## config.mk

```make
export PLATFORM = asap7
export DESIGN_NAME = hazard_ctrl_flat
export DESIGN_NICKNAME = d
export VERILOG_FILES = /design/src/rtl/hazard_ctrl_if.sv /design/src/rtl/hazard_ctrl.sv /design/src/flat_wrapper.sv
export SDC_FILE = /design/constraint.sdc
export NUM_CORES = 1
export LEC_CHECK = 0
export BUFFER_PORTS_ARGS = -buffer_cell BUFx4_ASAP7_75t_R
export CORE_UTILIZATION = 47
export CORNER = WC
export CTS_BUF_LIST = BUFx8_ASAP7_75t_R
export CTS_CLUSTER_SIZE = 28
export DETAILED_ROUTE_END_ITERATION = 16
export GPL_TIMING_DRIVEN = 0
export PLACE_DENSITY = 0.7
export SETUP_SLACK_MARGIN = 5.0
export SLEW_MARGIN = 30
export SYNTH_ARGS = -nofsm -noshare
export SYNTH_HDL_FRONTEND = slang
export SYNTH_SLANG_ARGS = --single-unit
```

## constraint.sdc

```tcl
# times in ps, capacitances in fF
create_clock -name clk_i -period 980 [get_ports clk_i]
set_clock_uncertainty 20 [all_clocks]
set_input_delay 49 -clock clk_i [delete_from_list [all_inputs] [get_ports clk_i]]
set_output_delay 49 -clock clk_i [all_outputs]
set_load 2 [all_outputs]
```

## src/rtl/hazard_ctrl_if.sv

```systemverilog
// ---------------------------------------------------------------------------
// hazard_ctrl_if : pipeline <-> hazard sequencer signal bundle
// Rev 1.0 - initial release
// ---------------------------------------------------------------------------
`default_nettype none
`timescale 1ns/1ps

interface hazard_ctrl_if #(
  parameter int unsigned CNT_W = 32
);
  logic [4:0]       id_rs1_addr_i;
  logic [4:0]       id_rs2_addr_i;
  logic             id_uses_rs1_i;
  logic             id_uses_rs2_i;
  logic [4:0]       ex_rd_addr_i;
  logic             ex_mem_read_i;
  logic             ex_is_div_i;
  logic             ex_redirect_i;
  logic             mem_req_i;
  logic             mem_ready_i;

  logic             pc_stall_o;
  logic             if_id_stall_o;
  logic             id_ex_stall_o;
  logic             ex_mem_stall_o;
  logic             mem_wb_stall_o;
  logic             if_id_flush_o;
  logic             id_ex_flush_o;
  logic             ex_mem_flush_o;
  logic             mem_wb_flush_o;
  logic             div_start_o;
  logic             div_release_o;
  logic [CNT_W-1:0] stall_cnt_o;
  logic [CNT_W-1:0] flush_cnt_o;

  modport master (
    output id_rs1_addr_i, id_rs2_addr_i, id_uses_rs1_i, id_uses_rs2_i,
           ex_rd_addr_i, ex_mem_read_i, ex_is_div_i, ex_redirect_i,
           mem_req_i, mem_ready_i,
    input  pc_stall_o, if_id_stall_o, id_ex_stall_o, ex_mem_stall_o,
           mem_wb_stall_o, if_id_flush_o, id_ex_flush_o, ex_mem_flush_o,
           mem_wb_flush_o, div_start_o, div_release_o, stall_cnt_o, flush_cnt_o
  );

  modport slave (
    input  id_rs1_addr_i, id_rs2_addr_i, id_uses_rs1_i, id_uses_rs2_i,
           ex_rd_addr_i, ex_mem_read_i, ex_is_div_i, ex_redirect_i,
           mem_req_i, mem_ready_i,
    output pc_stall_o, if_id_stall_o, id_ex_stall_o, ex_mem_stall_o,
           mem_wb_stall_o, if_id_flush_o, id_ex_flush_o, ex_mem_flush_o,
           mem_wb_flush_o, div_start_o, div_release_o, stall_cnt_o, flush_cnt_o
  );
endinterface

`default_nettype wire

```

## src/rtl/hazard_ctrl.sv

```systemverilog
// ---------------------------------------------------------------------------
// hazard_ctrl : stall/flush sequencer for the 5-stage pipeline
// Rev 1.0 - initial release
// ---------------------------------------------------------------------------
`default_nettype none
`timescale 1ns/1ps

module hazard_ctrl #(
  parameter int unsigned DIV_CYCLES = 33,
  parameter int unsigned CNT_W      = 32
) (
  input  wire logic     clk_i,
  input  wire logic     rst_i,
  hazard_ctrl_if.slave  bus
);

  localparam logic [0:0]       c_S_RUN      = 1'b0;
  localparam logic [0:0]       c_S_DIV_BUSY = 1'b1;
  localparam logic [7:0]       c_DIV_INIT   = 8'(DIV_CYCLES - 1);
  localparam logic [CNT_W-1:0] c_CNT_MAX    = {CNT_W{1'b1}};
  localparam logic [CNT_W-1:0] c_CNT_ONE    = CNT_W'(1);

  logic [0:0]       r_state;
  logic [7:0]       r_div_cnt;
  logic [CNT_W-1:0] r_stall_cnt;
  logic [CNT_W-1:0] r_flush_cnt;

  logic [0:0]       w_state_nxt;
  logic [7:0]       w_div_cnt_nxt;

  logic w_mem_wait;
  logic w_load_use;
  logic w_pc_stall;
  logic w_if_id_stall;
  logic w_id_ex_stall;
  logic w_ex_mem_stall;
  logic w_mem_wb_stall;
  logic w_if_id_flush;
  logic w_id_ex_flush;
  logic w_ex_mem_flush;
  logic w_mem_wb_flush;
  logic w_div_start;
  logic w_div_release;
  logic w_redirect_acc;

  assign w_mem_wait = bus.mem_req_i & ~bus.mem_ready_i;

  assign w_load_use = bus.ex_mem_read_i && (bus.ex_rd_addr_i != 5'd0) &&
                      ((bus.id_uses_rs1_i && (bus.id_rs1_addr_i == bus.ex_rd_addr_i)) ||
                       (bus.id_uses_rs2_i && (bus.id_rs2_addr_i == bus.ex_rd_addr_i)));

  // State register and saturating performance counters
  always_ff @(posedge clk_i) begin
    if (rst_i) begin
      r_state     <= c_S_RUN;
      r_div_cnt   <= 8'd0;
      r_stall_cnt <= '0;
      r_flush_cnt <= '0;
    end else begin
      r_state   <= w_state_nxt;
      r_div_cnt <= w_div_cnt_nxt;
      if (w_pc_stall && (r_stall_cnt != c_CNT_MAX))
        r_stall_cnt <= r_stall_cnt + c_CNT_ONE;
      if (w_redirect_acc && (r_flush_cnt != c_CNT_MAX))
        r_flush_cnt <= r_flush_cnt + c_CNT_ONE;
    end
  end

  // Next-state logic; a memory wait freezes the divide sequence in place
  always_comb begin
    w_state_nxt   = r_state;
    w_div_cnt_nxt = r_div_cnt;
    if (w_mem_wait) begin
      w_state_nxt   = r_state;
      w_div_cnt_nxt = r_div_cnt;
    end else if ((r_state == c_S_RUN) && bus.ex_is_div_i) begin
      if (DIV_CYCLES != 1) begin
        w_state_nxt   = c_S_DIV_BUSY;
        w_div_cnt_nxt = c_DIV_INIT;
      end
    end else if ((r_state == c_S_DIV_BUSY) && (r_div_cnt != 8'd1)) begin
      w_div_cnt_nxt = r_div_cnt - 8'd1;
    end else if (r_state == c_S_DIV_BUSY) begin
      w_state_nxt   = c_S_RUN;
      w_div_cnt_nxt = 8'd0;
    end
  end

  // Output decode in fixed priority order
  always_comb begin
    w_pc_stall     = 1'b0;
    w_if_id_stall  = 1'b0;
    w_id_ex_stall  = 1'b0;
    w_ex_mem_stall = 1'b0;
    w_mem_wb_stall = 1'b0;
    w_if_id_flush  = 1'b0;
    w_id_ex_flush  = 1'b0;
    w_ex_mem_flush = 1'b0;
    w_mem_wb_flush = 1'b0;
    w_div_start    = 1'b0;
    w_div_release  = 1'b0;
    w_redirect_acc = 1'b0;
    if (rst_i) begin
      w_if_id_flush  = 1'b1;
      w_id_ex_flush  = 1'b1;
      w_ex_mem_flush = 1'b1;
      w_mem_wb_flush = 1'b1;
    end else if (w_mem_wait) begin
      w_pc_stall     = 1'b1;
      w_if_id_stall  = 1'b1;
      w_id_ex_stall  = 1'b1;
      w_ex_mem_stall = 1'b1;
      w_mem_wb_flush = 1'b1;
    end else if ((r_state == c_S_RUN) && bus.ex_is_div_i) begin
      w_div_start = 1'b1;
      if (DIV_CYCLES == 1) begin
        // Single-cycle divider: result is ready in the start cycle
        w_div_release = 1'b1;
      end else begin
        w_pc_stall     = 1'b1;
        w_if_id_stall  = 1'b1;
        w_id_ex_stall  = 1'b1;
        w_ex_mem_flush = 1'b1;
      end
    end else if ((r_state == c_S_DIV_BUSY) && (r_div_cnt != 8'd1)) begin
      w_pc_stall     = 1'b1;
      w_if_id_stall  = 1'b1;
      w_id_ex_stall  = 1'b1;
      w_ex_mem_flush = 1'b1;
    end else if (r_state == c_S_DIV_BUSY) begin
      w_div_release = 1'b1;
    end else if (bus.ex_redirect_i) begin
      w_if_id_flush  = 1'b1;
      w_id_ex_flush  = 1'b1;
      w_redirect_acc = 1'b1;
    end else if (w_load_use) begin
      w_pc_stall    = 1'b1;
      w_if_id_stall = 1'b1;
      w_id_ex_flush = 1'b1;
    end
  end

  assign bus.pc_stall_o     = w_pc_stall;
  assign bus.if_id_stall_o  = w_if_id_stall;
  assign bus.id_ex_stall_o  = w_id_ex_stall;
  assign bus.ex_mem_stall_o = w_ex_mem_stall;
  assign bus.mem_wb_stall_o = w_mem_wb_stall;
  assign bus.if_id_flush_o  = w_if_id_flush;
  assign bus.id_ex_flush_o  = w_id_ex_flush;
  assign bus.ex_mem_flush_o = w_ex_mem_flush;
  assign bus.mem_wb_flush_o = w_mem_wb_flush;
  assign bus.div_start_o    = w_div_start;
  assign bus.div_release_o  = w_div_release;
  assign bus.stall_cnt_o    = r_stall_cnt;
  assign bus.flush_cnt_o    = r_flush_cnt;

endmodule

`default_nettype wire

```

## src/flat_wrapper.sv

```systemverilog
// flat-port wrapper written by rule: the top's interface ports become plain ports
module hazard_ctrl_flat 
#(
  parameter int unsigned DIV_CYCLES = 33,
  parameter int unsigned CNT_W      = 32
)
  (clk_i, rst_i, bus_id_rs1_addr_i, bus_id_rs2_addr_i, bus_id_uses_rs1_i, bus_id_uses_rs2_i, bus_ex_rd_addr_i, bus_ex_mem_read_i, bus_ex_is_div_i, bus_ex_redirect_i, bus_mem_req_i, bus_mem_ready_i, bus_pc_stall_o, bus_if_id_stall_o, bus_id_ex_stall_o, bus_ex_mem_stall_o, bus_mem_wb_stall_o, bus_if_id_flush_o, bus_id_ex_flush_o, bus_ex_mem_flush_o, bus_mem_wb_flush_o, bus_div_start_o, bus_div_release_o, bus_stall_cnt_o, bus_flush_cnt_o);
  hazard_ctrl_if #(.CNT_W(CNT_W)) bus_i ();
  input  wire logic clk_i;
  input  wire logic rst_i;
  input wire logic [$bits(bus_i.id_rs1_addr_i)-1:0] bus_id_rs1_addr_i;
  input wire logic [$bits(bus_i.id_rs2_addr_i)-1:0] bus_id_rs2_addr_i;
  input wire logic [$bits(bus_i.id_uses_rs1_i)-1:0] bus_id_uses_rs1_i;
  input wire logic [$bits(bus_i.id_uses_rs2_i)-1:0] bus_id_uses_rs2_i;
  input wire logic [$bits(bus_i.ex_rd_addr_i)-1:0] bus_ex_rd_addr_i;
  input wire logic [$bits(bus_i.ex_mem_read_i)-1:0] bus_ex_mem_read_i;
  input wire logic [$bits(bus_i.ex_is_div_i)-1:0] bus_ex_is_div_i;
  input wire logic [$bits(bus_i.ex_redirect_i)-1:0] bus_ex_redirect_i;
  input wire logic [$bits(bus_i.mem_req_i)-1:0] bus_mem_req_i;
  input wire logic [$bits(bus_i.mem_ready_i)-1:0] bus_mem_ready_i;
  output wire logic [$bits(bus_i.pc_stall_o)-1:0] bus_pc_stall_o;
  output wire logic [$bits(bus_i.if_id_stall_o)-1:0] bus_if_id_stall_o;
  output wire logic [$bits(bus_i.id_ex_stall_o)-1:0] bus_id_ex_stall_o;
  output wire logic [$bits(bus_i.ex_mem_stall_o)-1:0] bus_ex_mem_stall_o;
  output wire logic [$bits(bus_i.mem_wb_stall_o)-1:0] bus_mem_wb_stall_o;
  output wire logic [$bits(bus_i.if_id_flush_o)-1:0] bus_if_id_flush_o;
  output wire logic [$bits(bus_i.id_ex_flush_o)-1:0] bus_id_ex_flush_o;
  output wire logic [$bits(bus_i.ex_mem_flush_o)-1:0] bus_ex_mem_flush_o;
  output wire logic [$bits(bus_i.mem_wb_flush_o)-1:0] bus_mem_wb_flush_o;
  output wire logic [$bits(bus_i.div_start_o)-1:0] bus_div_start_o;
  output wire logic [$bits(bus_i.div_release_o)-1:0] bus_div_release_o;
  output wire logic [$bits(bus_i.stall_cnt_o)-1:0] bus_stall_cnt_o;
  output wire logic [$bits(bus_i.flush_cnt_o)-1:0] bus_flush_cnt_o;
  assign bus_i.id_rs1_addr_i = bus_id_rs1_addr_i;
  assign bus_i.id_rs2_addr_i = bus_id_rs2_addr_i;
  assign bus_i.id_uses_rs1_i = bus_id_uses_rs1_i;
  assign bus_i.id_uses_rs2_i = bus_id_uses_rs2_i;
  assign bus_i.ex_rd_addr_i = bus_ex_rd_addr_i;
  assign bus_i.ex_mem_read_i = bus_ex_mem_read_i;
  assign bus_i.ex_is_div_i = bus_ex_is_div_i;
  assign bus_i.ex_redirect_i = bus_ex_redirect_i;
  assign bus_i.mem_req_i = bus_mem_req_i;
  assign bus_i.mem_ready_i = bus_mem_ready_i;
  assign bus_pc_stall_o = bus_i.pc_stall_o;
  assign bus_if_id_stall_o = bus_i.if_id_stall_o;
  assign bus_id_ex_stall_o = bus_i.id_ex_stall_o;
  assign bus_ex_mem_stall_o = bus_i.ex_mem_stall_o;
  assign bus_mem_wb_stall_o = bus_i.mem_wb_stall_o;
  assign bus_if_id_flush_o = bus_i.if_id_flush_o;
  assign bus_id_ex_flush_o = bus_i.id_ex_flush_o;
  assign bus_ex_mem_flush_o = bus_i.ex_mem_flush_o;
  assign bus_mem_wb_flush_o = bus_i.mem_wb_flush_o;
  assign bus_div_start_o = bus_i.div_start_o;
  assign bus_div_release_o = bus_i.div_release_o;
  assign bus_stall_cnt_o = bus_i.stall_cnt_o;
  assign bus_flush_cnt_o = bus_i.flush_cnt_o;
  hazard_ctrl #(.DIV_CYCLES(DIV_CYCLES), .CNT_W(CNT_W)) u_core (.clk_i(clk_i), .rst_i(rst_i), .bus(bus_i));
endmodule
```

==> impl_results.md, run 1 <==
* Status: completed
* M3 wire length at 623 um
* Average size of a mapped cell at 0.122 sq um
* Clk pin slew, worst setup/hold paths at 22 ps
* Vias in the first global route at ~4700
* CTS tree: done
* Initial Util at 0.477
* Total die area at 181 sq um
* P_int at 113 uW
* Comb pwr share at 0.141
* 1st-iter DRT viols at 94
* Hold buffer count at CTS at 0
* Worst EP arrival at 610 ps
* Final Max Tran Viols at 0
* M2 Wirelength at 519 um
* Port buffer count at between 90 and 100
* Register area share after synthesis at 0.345
* Vias per inst at 6.99
* GR Overflow Total at 0
* CTS Buffer Depth at 2
* Synth top area share at 0.345
* Final count of negative-setup-slack endpoints at 0
* Die Y at 13.4 um
* Average wire per standard cell at 1.93 um
* TNS Setup at 0 ps
* Post-CTS setup buffers at 0
* Fmax achieved at 1470 MHz
* Max Cap Viol at 0
* Layout area overhead at 23.7%
* Critical R2R Launch: u_core.bus.flush_cnt_o[0]$_SDFFE_PP0P_
* Final setup margin at 301 ps
* Startpoint Class: register
* Non-filler instance count after layout at 703
* Final Critical Period at 679 ps
* RSZ-0062 raised after global routing: false
* Final #Nets at 638
* DRC Markers at 0
* Hold Path Origin: rst_i
* Post-route ant nets at 0
* Synthesis-stage register bit count at 73
* NetSw at 36.1 uW
* Clock buffer count from CTS at 9
* Mapped Area at 61.6 sq um
* DR WL M4 at 166 um
* Crit-path max FO at 11
* Row Count at 42
* Top layer in use: M6
* Die width at 13.4 um
* Routability cong. at 0.558
* Switch share at 0.240
* Tightest Hold Check Type: in2reg
* CP endpoint kind: primary output
* Slew headroom at 0.530
* Seq pwr share at 0.483
* Global-route wire length before repair at 2160 um
* Leak at 1.13 uW
* First-pass iteration count of the detailed router at 3
* Fillers at 737
* Clock group share of total power at 0.376
* Pin count of the biggest net entering global routing at 13
* Worst setup path class: reg2out
* Via count at between 4000 and 5000
* Slew @ Worst Pin at 150 ps
* Core area at 129 sq um
* Commonest cells in the netlist: INVx1, DFFHQNx1, AND3x1
* IO Pins at 99
* Htree depth at 3
* Count leader, synth: INVx1
* CTS Sinks at 73
* Yosys cell types at 34
* CTS resizes at 0
* Async SR Flop Fraction at 0
* Inst Count DP at 687
* Pwr Density at 1980 nW/um^2
* VDD IR max at 0.911 mV
* Top post-synthesis cells by area: DFFHQNx1, XNOR2x2, AND3x1, INVx1, OR3x1
* Final Core Density at 0.590
* Mapped Cells at slightly above 500
* Synth warnings at 1
* Crit path from: u_core.r_div_cnt[3]$_SDFFE_PP0P_
* Final Hold Fails at 0
* Ys flop type: DFFHQNx1
* DP Worst Slack at 378 ps
* Detail Placement HPWL at between 1000 and 1500 um
* Reg area at 21.3 sq um
* # diodes at 0
* Clock Latency Late Sink at 76 ps
* CTS root buf: BUFx8
* Share of post-route cells with drive strength above 1 at 0.384
* Net Count, Synth at 530
* Area used by multi-input combinational logic at 34.5 sq um
* Tcrit/Tclk final at 0.693
* Final wirelength at 1360 um
* Leading area contributor after synthesis: DFFHQNx1
* CP required at 911 ps
* All-layer global routing usage at 0.0926
-- cell type report --
cell class / instances / share of cell area
Clock buffer: 11 / 0.0252
Sequential cell: 73 / 0.279
Clock inverter: 5 / 0.00459
Multi-Input combinational cell: 325 / 0.453
Tap cell: 84 / 0.0321
Tie cell: 1 / 0.000574
Inverter: 77 / 0.0442
Timing Repair Buffer: 97 / 0.130
Buffer: 30 / 0.0314
-- path summary, 6_finish.rpt --
path | slack [ps] | cells past startpoint | end
hold / removal | 17 | 3 | u_core.r_state$_SDFFE_PP0P_
setup reg to reg | 376 | 8 | u_core.bus.flush_cnt_o[31]$_SDFFE_PP0P_
setup / recovery | 301 | 8 | bus_pc_stall_o
hold reg to reg | 66 | 1 | u_core.bus.stall_cnt_o[31]$_SDFFE_PP0P_
-- cell usage in the layout (no fill, tap or decap), types with 12 or more instances in the layout --
cell type	n
BUFx4	98
INVx1	77
DFFHQNx1	73
AND3x1	42
OR3x1	36
AO21x1	35
XNOR2x2	26
BUFx2	25
AND2x2	23
OR4x1	22
NAND2x1	17
NOR2x1	17
OA21x2	15
OA211x2	12
OR5x1	12
AOI21x1	12
-- metrics by stage --
stage	area [sq um]	total power [uW]	hold WS [ps]
after floorplan	61.6	90.3	60.7
after global routing	76.2	154	16.3
final	76.2	151	17.0
after CTS	76.2	151	15.7
after global placement	74.0	96.3	64.1
after detailed placement	74.0	96.4	64.9
-- layer usage --
| layer | global-route usage | vias to the layer above |
|---|---|---|
| M1 | - | 1963 |
| M5 | 0.0334 | 4 |
| M7 | 0 | - |
| M6 | 0 | 0 |
| M3 | 0.177 | 313 |
| M4 | 0.0455 | 60 |
| M2 | 0.199 | 2576 |
-- flip-flops by register name, summed over array words and instances (netlist names) --
name,cells
u_core.bus.flush_cnt_o,32
u_core.bus.stall_cnt_o,32
u_core.r_state,1
u_core.r_div_cnt,8
-- power groups by stage --
stage	registers [uW]	logic, uW	clock network, uW
floorplan	75.0	15.3	0
global placement	75.2	21.1	0
detailed placement	75.2	21.2	0
CTS	72.8	21.3	57.1
global route	72.9	22.2	59.3
finish	72.8	21.2	56.6
-- kinds of logic (layout without fill, tap and decap cells) --
logic type                count (synthesis)  in the layout  share of synthesized area
buffers and inverters                   107            220                     0.0935
xor gates and xnor gates                 26             26                     0.0677
other                                     1              1                   0.000710
AOI/OAI and AO/OA                        98             98                      0.185
and+or+nand+nor                         201            201                      0.308
DFF                                      73             73                      0.345
-- worst max-delay path: stages, from the launching register on --
cell,delay [ps]
DFFHQNx1,97
AND4x1,59
AND5x1,82
AOI211x1,53
AOI21x1,37
INVx1,57
BUFx3,66
BUFx2,39
BUFx4,41
Power figures use the tool's default switching activity.
==> run 2: changes to the inputs <==
PLACE_DENSITY = 0.73   (was 0.7)
clock period = 580 ps   (was 980 ps; I/O delays follow)
==> run 2 against run 1 <==
- power grew 69%
- sequential share of layout area shrank 0.55 points
- via count grew 0.49%
- critical endpoint is now u_core.bus.flush_cnt_o[31]$_SDFFE_PP0P_
==> impl_results.md, run 2 (synthesized netlist as in run 1, its figures left out) <==
* Tcrit/Tclk final at 0.973
* Final count of negative-setup-slack endpoints at 0 (unchanged)
* IO Pins at 99 (unchanged)
* Max incr delay on CP at 88 ps (-9 ps)
* Port buffer count at 97 (unchanged)
* First-pass iteration count of the detailed router at 4 (+1)
* Total die area at 181 sq um (unchanged)
* Final wirelength at 1370 um (+0.74%)
* Leak at 1.16 uW (+2.5%)
* Final Max Tran Viols at 0 (unchanged)
* Final Critical Period at 565 ps
* Average wire per standard cell at 1.90 um (-1.8%)
* R2r setup slk at 15 ps (-360 ps)
* DRC Markers at 0 (unchanged)
* P_int at 192 uW (+70%)
* # diodes at 0 (unchanged)
* Tightest Hold Check Type: in2reg
* Clk pin slew, worst setup/hold paths at 23 ps (about the same)
* Comb pwr share at 0.145 (+0.004)
* CTS tree: done
* Crit path from: u_core.bus.flush_cnt_o[4]$_SDFFE_PP0P_
* CTS Buffer Depth at 2 (unchanged)
* Crit path max-delay family: simple AND/OR/NAND/NOR gates
* NetSw at 61.7 uW (+71%)
* Slowest stage cell, crit path: DFFHQNx1
* Slew @ Worst Pin at 140 ps (-10.7 ps)
* Initial Util at 0.477 (unchanged)
* CP required at 615 ps (-296 ps)
* Final setup margin at 15.5 ps (-286 ps)
* Worst path most repeated cell: OR5x1
* Via count at 4940 (+0.49%)
* RSZ-0062 raised after global routing: true
* Status: completed
* Final Hold Fails at 0 (unchanged)
* Row Count at 42 (unchanged)
* Crit-path cells: OR3x1, OR3x1, BUFx6f, OR5x1, OR5x1, BUFx6f, OR5x1, AOI21x1
* Slew headroom at 0.564 (+0.0336)
* Crit-path max FO at 9 (-2)
* Die Y at 13.4 um (unchanged)
* Crit path to: u_core.bus.flush_cnt_o[31]$_SDFFE_PP0P_
* Vias per inst at 6.85 (-2.0%)
* 1st-iter DRT viols at 130 (+38%)
* R2R depth at 8 (unchanged)
* Clock buffer count from CTS at 9 (unchanged)
* VDD IR max at 1.88 mV (+110%)
* Final #Nets at 656 (+2.8%)
* Commonest non-fill, non-tap cell in the layout: BUFx4
* Critical R2R Launch: u_core.bus.flush_cnt_o[4]$_SDFFE_PP0P_
* CTS Sinks at 73 (unchanged)
* DP Worst Slack at -11.7 ps (-389 ps)
* Share of post-route cells with drive strength above 1 at 0.405 (+0.0205)
* Clock group share of total power at 0.375 (about the same)
* Max Cap Viol at 0 (unchanged)
* Switch share at 0.242 (+0.00193)
* R2r endpoint: u_core.bus.flush_cnt_o[31]$_SDFFE_PP0P_
* Highest-count cells in the layout ignoring fill and taps: BUFx4, INVx1, DFFHQNx1
* Worst EP arrival at 599 ps (-11 ps)
* Vias in the first global route at 4758 (+2.1%)
* Die width at 13.4 um (unchanged)
* CP endpoint kind: register
* GR Overflow Total at 0 (unchanged)
* Layout area overhead at 26.2%
* Tot Pwr at 255 uW (+69%)
* Core area at 129 sq um (unchanged)
* Worst path bufs/invs at 2 (-2)
* Routability cong. at 0.564 (+1.1%)
* Global-route wire length before repair at 2190 um (+1.4%)
* Startpoint Class: register
* Clock Latency Late Sink at 77 ps (about the same)
* Post-route ant nets at 0 (unchanged)
* Seq pwr share at 0.480 (-0.003)
* Pwr Density at 3280 nW/um^2 (+66%)
* Fmax achieved at 1770 MHz
* Htree depth at 3 (unchanged)
* Detail Placement HPWL at 1030 um (-1.7%)
* Pin count of the biggest net entering global routing at 13 (unchanged)
* Crit path depth at 8 (unchanged)
* Worst setup path class: reg2reg
* All-layer global routing usage at 0.0937 (+0.00109)
* CTS root buf: BUFx8
-- run 2: cell type report --
| class | instances | area, sq um |
|---|---|---|
| clock inverters | 5 | 0.350 |
| inverters | 77 | 3.40 |
| flip-flops and latches | 73 | 21.3 |
| plain buffers | 30 | 2.42 |
| multi-input cells | 325 | 34.7 |
| fillers | 735 | 51.4 |
| tie cells | 1 | 0.0437 |
| repair buffers | 115 | 11.2 |
| well taps | 84 | 2.45 |
| clock buffers | 11 | 1.92 |
-- run 2: power groups by stage --
stage / Clock (uW) / Combinational, uW / Sequential [uW]
floorplan: 0 / 25.4 / 127
global placement: 0 / 35.0 / 127
detailed placement: 0 / 35.2 / 127
CTS: 96.5 / 36.7 / 122
global route: 101 / 38.7 / 123
finish: 95.7 / 37.0 / 123
-- run 2: worst register-to-register path, stage delays in order, from the launching register on --
cell and delay [ps]:
DFFHQNx1 88, OR3x1 60, OR3x1 54, BUFx6f 34
OR5x1 66, OR5x1 83, BUFx6f 39, OR5x1 78
AOI21x1 20
-- run 2: per-stage QoR --
stage | utilization | cells | setup TNS (ps) | cell area (sq um) | hold WS, ps
6_report | 0.602 | 721 | 0 | 77.8 | 10.2
5_1_grt | 0.602 | 721 | 0 | 77.8 | 9.25
4_1_cts | 0.596 | 713 | 0 | 77.0 | 8.75
3_5_place_dp | 0.572 | 687 | -18.9 | 74.0 | 65.1
3_3_place_gp | 0.572 | 687 | -16.3 | 74.0 | 64.3
2_1_floorplan | - | 506 | 0 | 61.6 | 46.2
-- run 2: per-layer routing --
| metal | wire (um) | global-route usage | share of wire | vias to the layer above |
|---|---|---|---|---|
| M4 | 158 | 0.0459 | 0.12 | 56 |
| M6 | 0 | 0 | 0 | 0 |
| M1 | - | - | - | 1999 |
| M2 | 526 | 0.202 | 0.38 | 2564 |
| M3 | 630 | 0.177 | 0.46 | 321 |
| M7 | 0 | 0 | 0 | - |
| M5 | 51 | 0.0346 | 0.037 | 0 |
-- run 2: worst min path at each step --
stage / depth (start not counted) / from / to
2_1_floorplan: 2 / rst_i / u_core.r_state$_SDFFE_PP0P_
3_3_place_gp: 1 / u_core.bus.stall_cnt_o[31]$_SDFFE_PP0P_ / u_core.bus.stall_cnt_o[31]$_SDFFE_PP0P_
3_5_place_dp: 1 / u_core.bus.stall_cnt_o[14]$_SDFFE_PP0P_ / u_core.bus.stall_cnt_o[14]$_SDFFE_PP0P_
4_1_cts: 3 / bus_mem_req_i / u_core.r_state$_SDFFE_PP0P_
5_1_grt: 3 / bus_mem_req_i / u_core.r_state$_SDFFE_PP0P_
6_report: 3 / bus_mem_req_i / u_core.r_state$_SDFFE_PP0P_
-- run 2: what timing repair did --
action,CTS,global route
setup buffers,10,8
endpoints found under the setup margin,4,4
gates cloned,0,0
pin swaps,1,4
hold endpoints to repair,0,0
hold buffers,0,0
resized for setup,3,1
==> run 3: changes to the inputs <==
PLACE_DENSITY = 0.7   (was 0.73)
clock period = 524 ps   (was 580 ps; I/O delays follow)
==> run 3 against run 2 <==
- die area stayed put
- critical path type unchanged
- hold slack worse by 2.7 ps
- non-clock buffer count is 43 higher
==> impl_results.md, run 3 (synthesized netlist as in run 1, its figures left out) <==
* Final setup margin at 1.71 ps (-13.8 ps)
* 1st-iter DRT viols at 92 (-29%)
* Non-filler instance count after layout at 764 (+6.0%)
* Slew @ Worst Pin at 79.1 ps (-60.6 ps)
* Final #Nets at 699 (+6.6%)
* Global-route wire length before repair at 2280 um (+4.3%)
* Final Max Tran Viols at 0 (unchanged)
* All-layer global routing usage at 0.0977 (+0.00403)
* Pwr Density at 3540 nW/um^2 (+7.9%)
* Clock buffer count from CTS at 9 (unchanged)
* DP Worst Slack at -65.8 ps (-54.2 ps)
* CTS tree: done
* Layout area overhead at 32.9%
* Vias per inst at 6.89 (+0.60%)
* First-pass iteration count of the detailed router at 4 (unchanged)
* Post-route ant nets at 0 (unchanged)
* Core area at 129 sq um (unchanged)
* Routability cong. at 0.563 (about the same)
* Post-DP Area at 74.3 sq um (+0.39%)
* CP required at 559 ps (-56 ps)
* Via count at 5266 (+6.6%)
* IO Pins at 99 (unchanged)
* Commonest non-fill, non-tap cell in the layout: BUFx4
* Share of post-route cells with drive strength above 1 at 0.446 (+0.0406)
* Highest-count cells in the layout ignoring fill and taps: BUFx4, INVx1, BUFx2
* Vias in the first global route at 4835 (+1.6%)
* Final wirelength at 1450 um (+6.2%)
* Die Y at 13.4 um (unchanged)
* CTS Sinks at 73 (unchanged)
* Crit-path max FO at 5 (-4)
* GR Overflow Total at 0 (unchanged)
* Pin count of the biggest net entering global routing at 12 (-1)
* Row Count at 42 (unchanged)
* Worst EP arrival at 557 ps (-42 ps)
* Fmax achieved at 1910 MHz (+8.1%)
* CTS Buffer Depth at 2 (unchanged)
* VDD IR max at 1.84 mV (-2.2%)
* DRC Markers at 0 (unchanged)
* Final instance area at 81.9 sq um (+5.3%)
* CP endpoint kind: register
* Clk pin slew, worst setup/hold paths at 23 ps (about the same)
* Hold buffer count at CTS at 0 (unchanged)
* Worst setup path class: reg2reg
* Final Critical Period at 522 ps (-42.2 ps)
* Final Hold Fails at 0 (unchanged)
* Average wire per standard cell at 1.90 um (+0.24%)
* Htree depth at 3 (unchanged)
* Status: completed
* Tightest Hold Check Type: in2reg
* CTS root buf: BUFx8
* Total die area at 181 sq um (unchanged)
* Initial Util at 0.477 (unchanged)
* Leak at 1.24 uW (+7.4%)
* Max Cap Viol at 0 (unchanged)
* RSZ-0062 raised after global routing: true
* # diodes at 0 (unchanged)
* TNS Setup at 0 ps (unchanged)
* Port buffer count at 97 (unchanged)
* Slew headroom at 0.753 (+0.189)
* Final count of negative-setup-slack endpoints at 0 (unchanged)
* Clock Latency Late Sink at 76 ps (about the same)
* Startpoint Class: register
* Inst Count DP at 687 (unchanged)
* Detail Placement HPWL at 1040 um (+0.88%)
* R2R depth at 7 (-1)
* Die width at 13.4 um (unchanged)
* Tcrit/Tclk final at 0.997 (+0.0234)
* Hold Path Depth at 3 (unchanged)
[run 3: routing by layer]
| metal | up-vias | wire length, um | track usage |
|---|---|---|---|
| M1 | 2083 | - | - |
| M2 | 2791 | 559 | 0.217 |
| M3 | 332 | 678 | 0.186 |
| M4 | 60 | 163 | 0.0439 |
| M5 | 0 | 50 | 0.0323 |
| M6 | 0 | 0 | 0 |
| M7 | - | 0 | 0 |
[run 3: what timing repair did]
action	CTS	global route
cloned	0	1
setup buffers	37	25
endpoints found under the hold margin	0	0
gates resized for setup	11	12
pin swaps	14	15
setup endpoints to repair	43	42
[run 3: worst max-delay path, cell delays in order (launching register included)]
cell      delay (ps)
DFFHQNx1          82
OR3x2             60
OR3x1             56
OR5x1             80
OR5x1             83
BUFx6f            36
OR5x1             63
AOI21x1           20
[run 3: path summary, 6_finish.rpt]
check	from	end	slack, ps
setup / recovery	u_core.bus.flush_cnt_o[1]$_SDFFE_PP0P_	u_core.bus.flush_cnt_o[31]$_SDFFE_PP0P_	2
hold reg to reg	u_core.bus.stall_cnt_o[31]$_SDFFE_PP0P_	u_core.bus.stall_cnt_o[31]$_SDFFE_PP0P_	64
hold / removal	bus_mem_req_i	u_core.r_state$_SDFFE_PP0P_	8
setup reg to reg	u_core.bus.flush_cnt_o[1]$_SDFFE_PP0P_	u_core.bus.flush_cnt_o[31]$_SDFFE_PP0P_	2
[run 3: per-stage QoR]
stage | total power, uW | hold slack (ps) | utilization
3_5_place_dp | 180 | 64.4 | 0.575
2_1_floorplan | 169 | 43.4 | -
5_1_grt | 297 | 6.85 | 0.634
4_1_cts | 288 | 5.86 | 0.619
3_3_place_gp | 180 | 64.3 | 0.575
6_report | 290 | 7.54 | 0.634
[run 3: cell type report]
type | count | area [sq um]
Sequential cell | 73 | 21.3
Tap cell | 84 | 2.45
Timing Repair Buffer | 160 | 14.7
Clock buffer | 12 | 2.10
Clock inverter | 4 | 0.219
Multi-Input combinational cell | 325 | 35.0
Tie cell | 1 | 0.0437
Inverter | 77 | 3.41
Buffer | 28 | 2.64
Fill cell | 708 | 47.3
[run 3: report_power, final]
group,internal [uW],switching (uW)
logic,24.9,20.0
clock network,62.0,46.3
registers,134,1.83
total,220,68.2
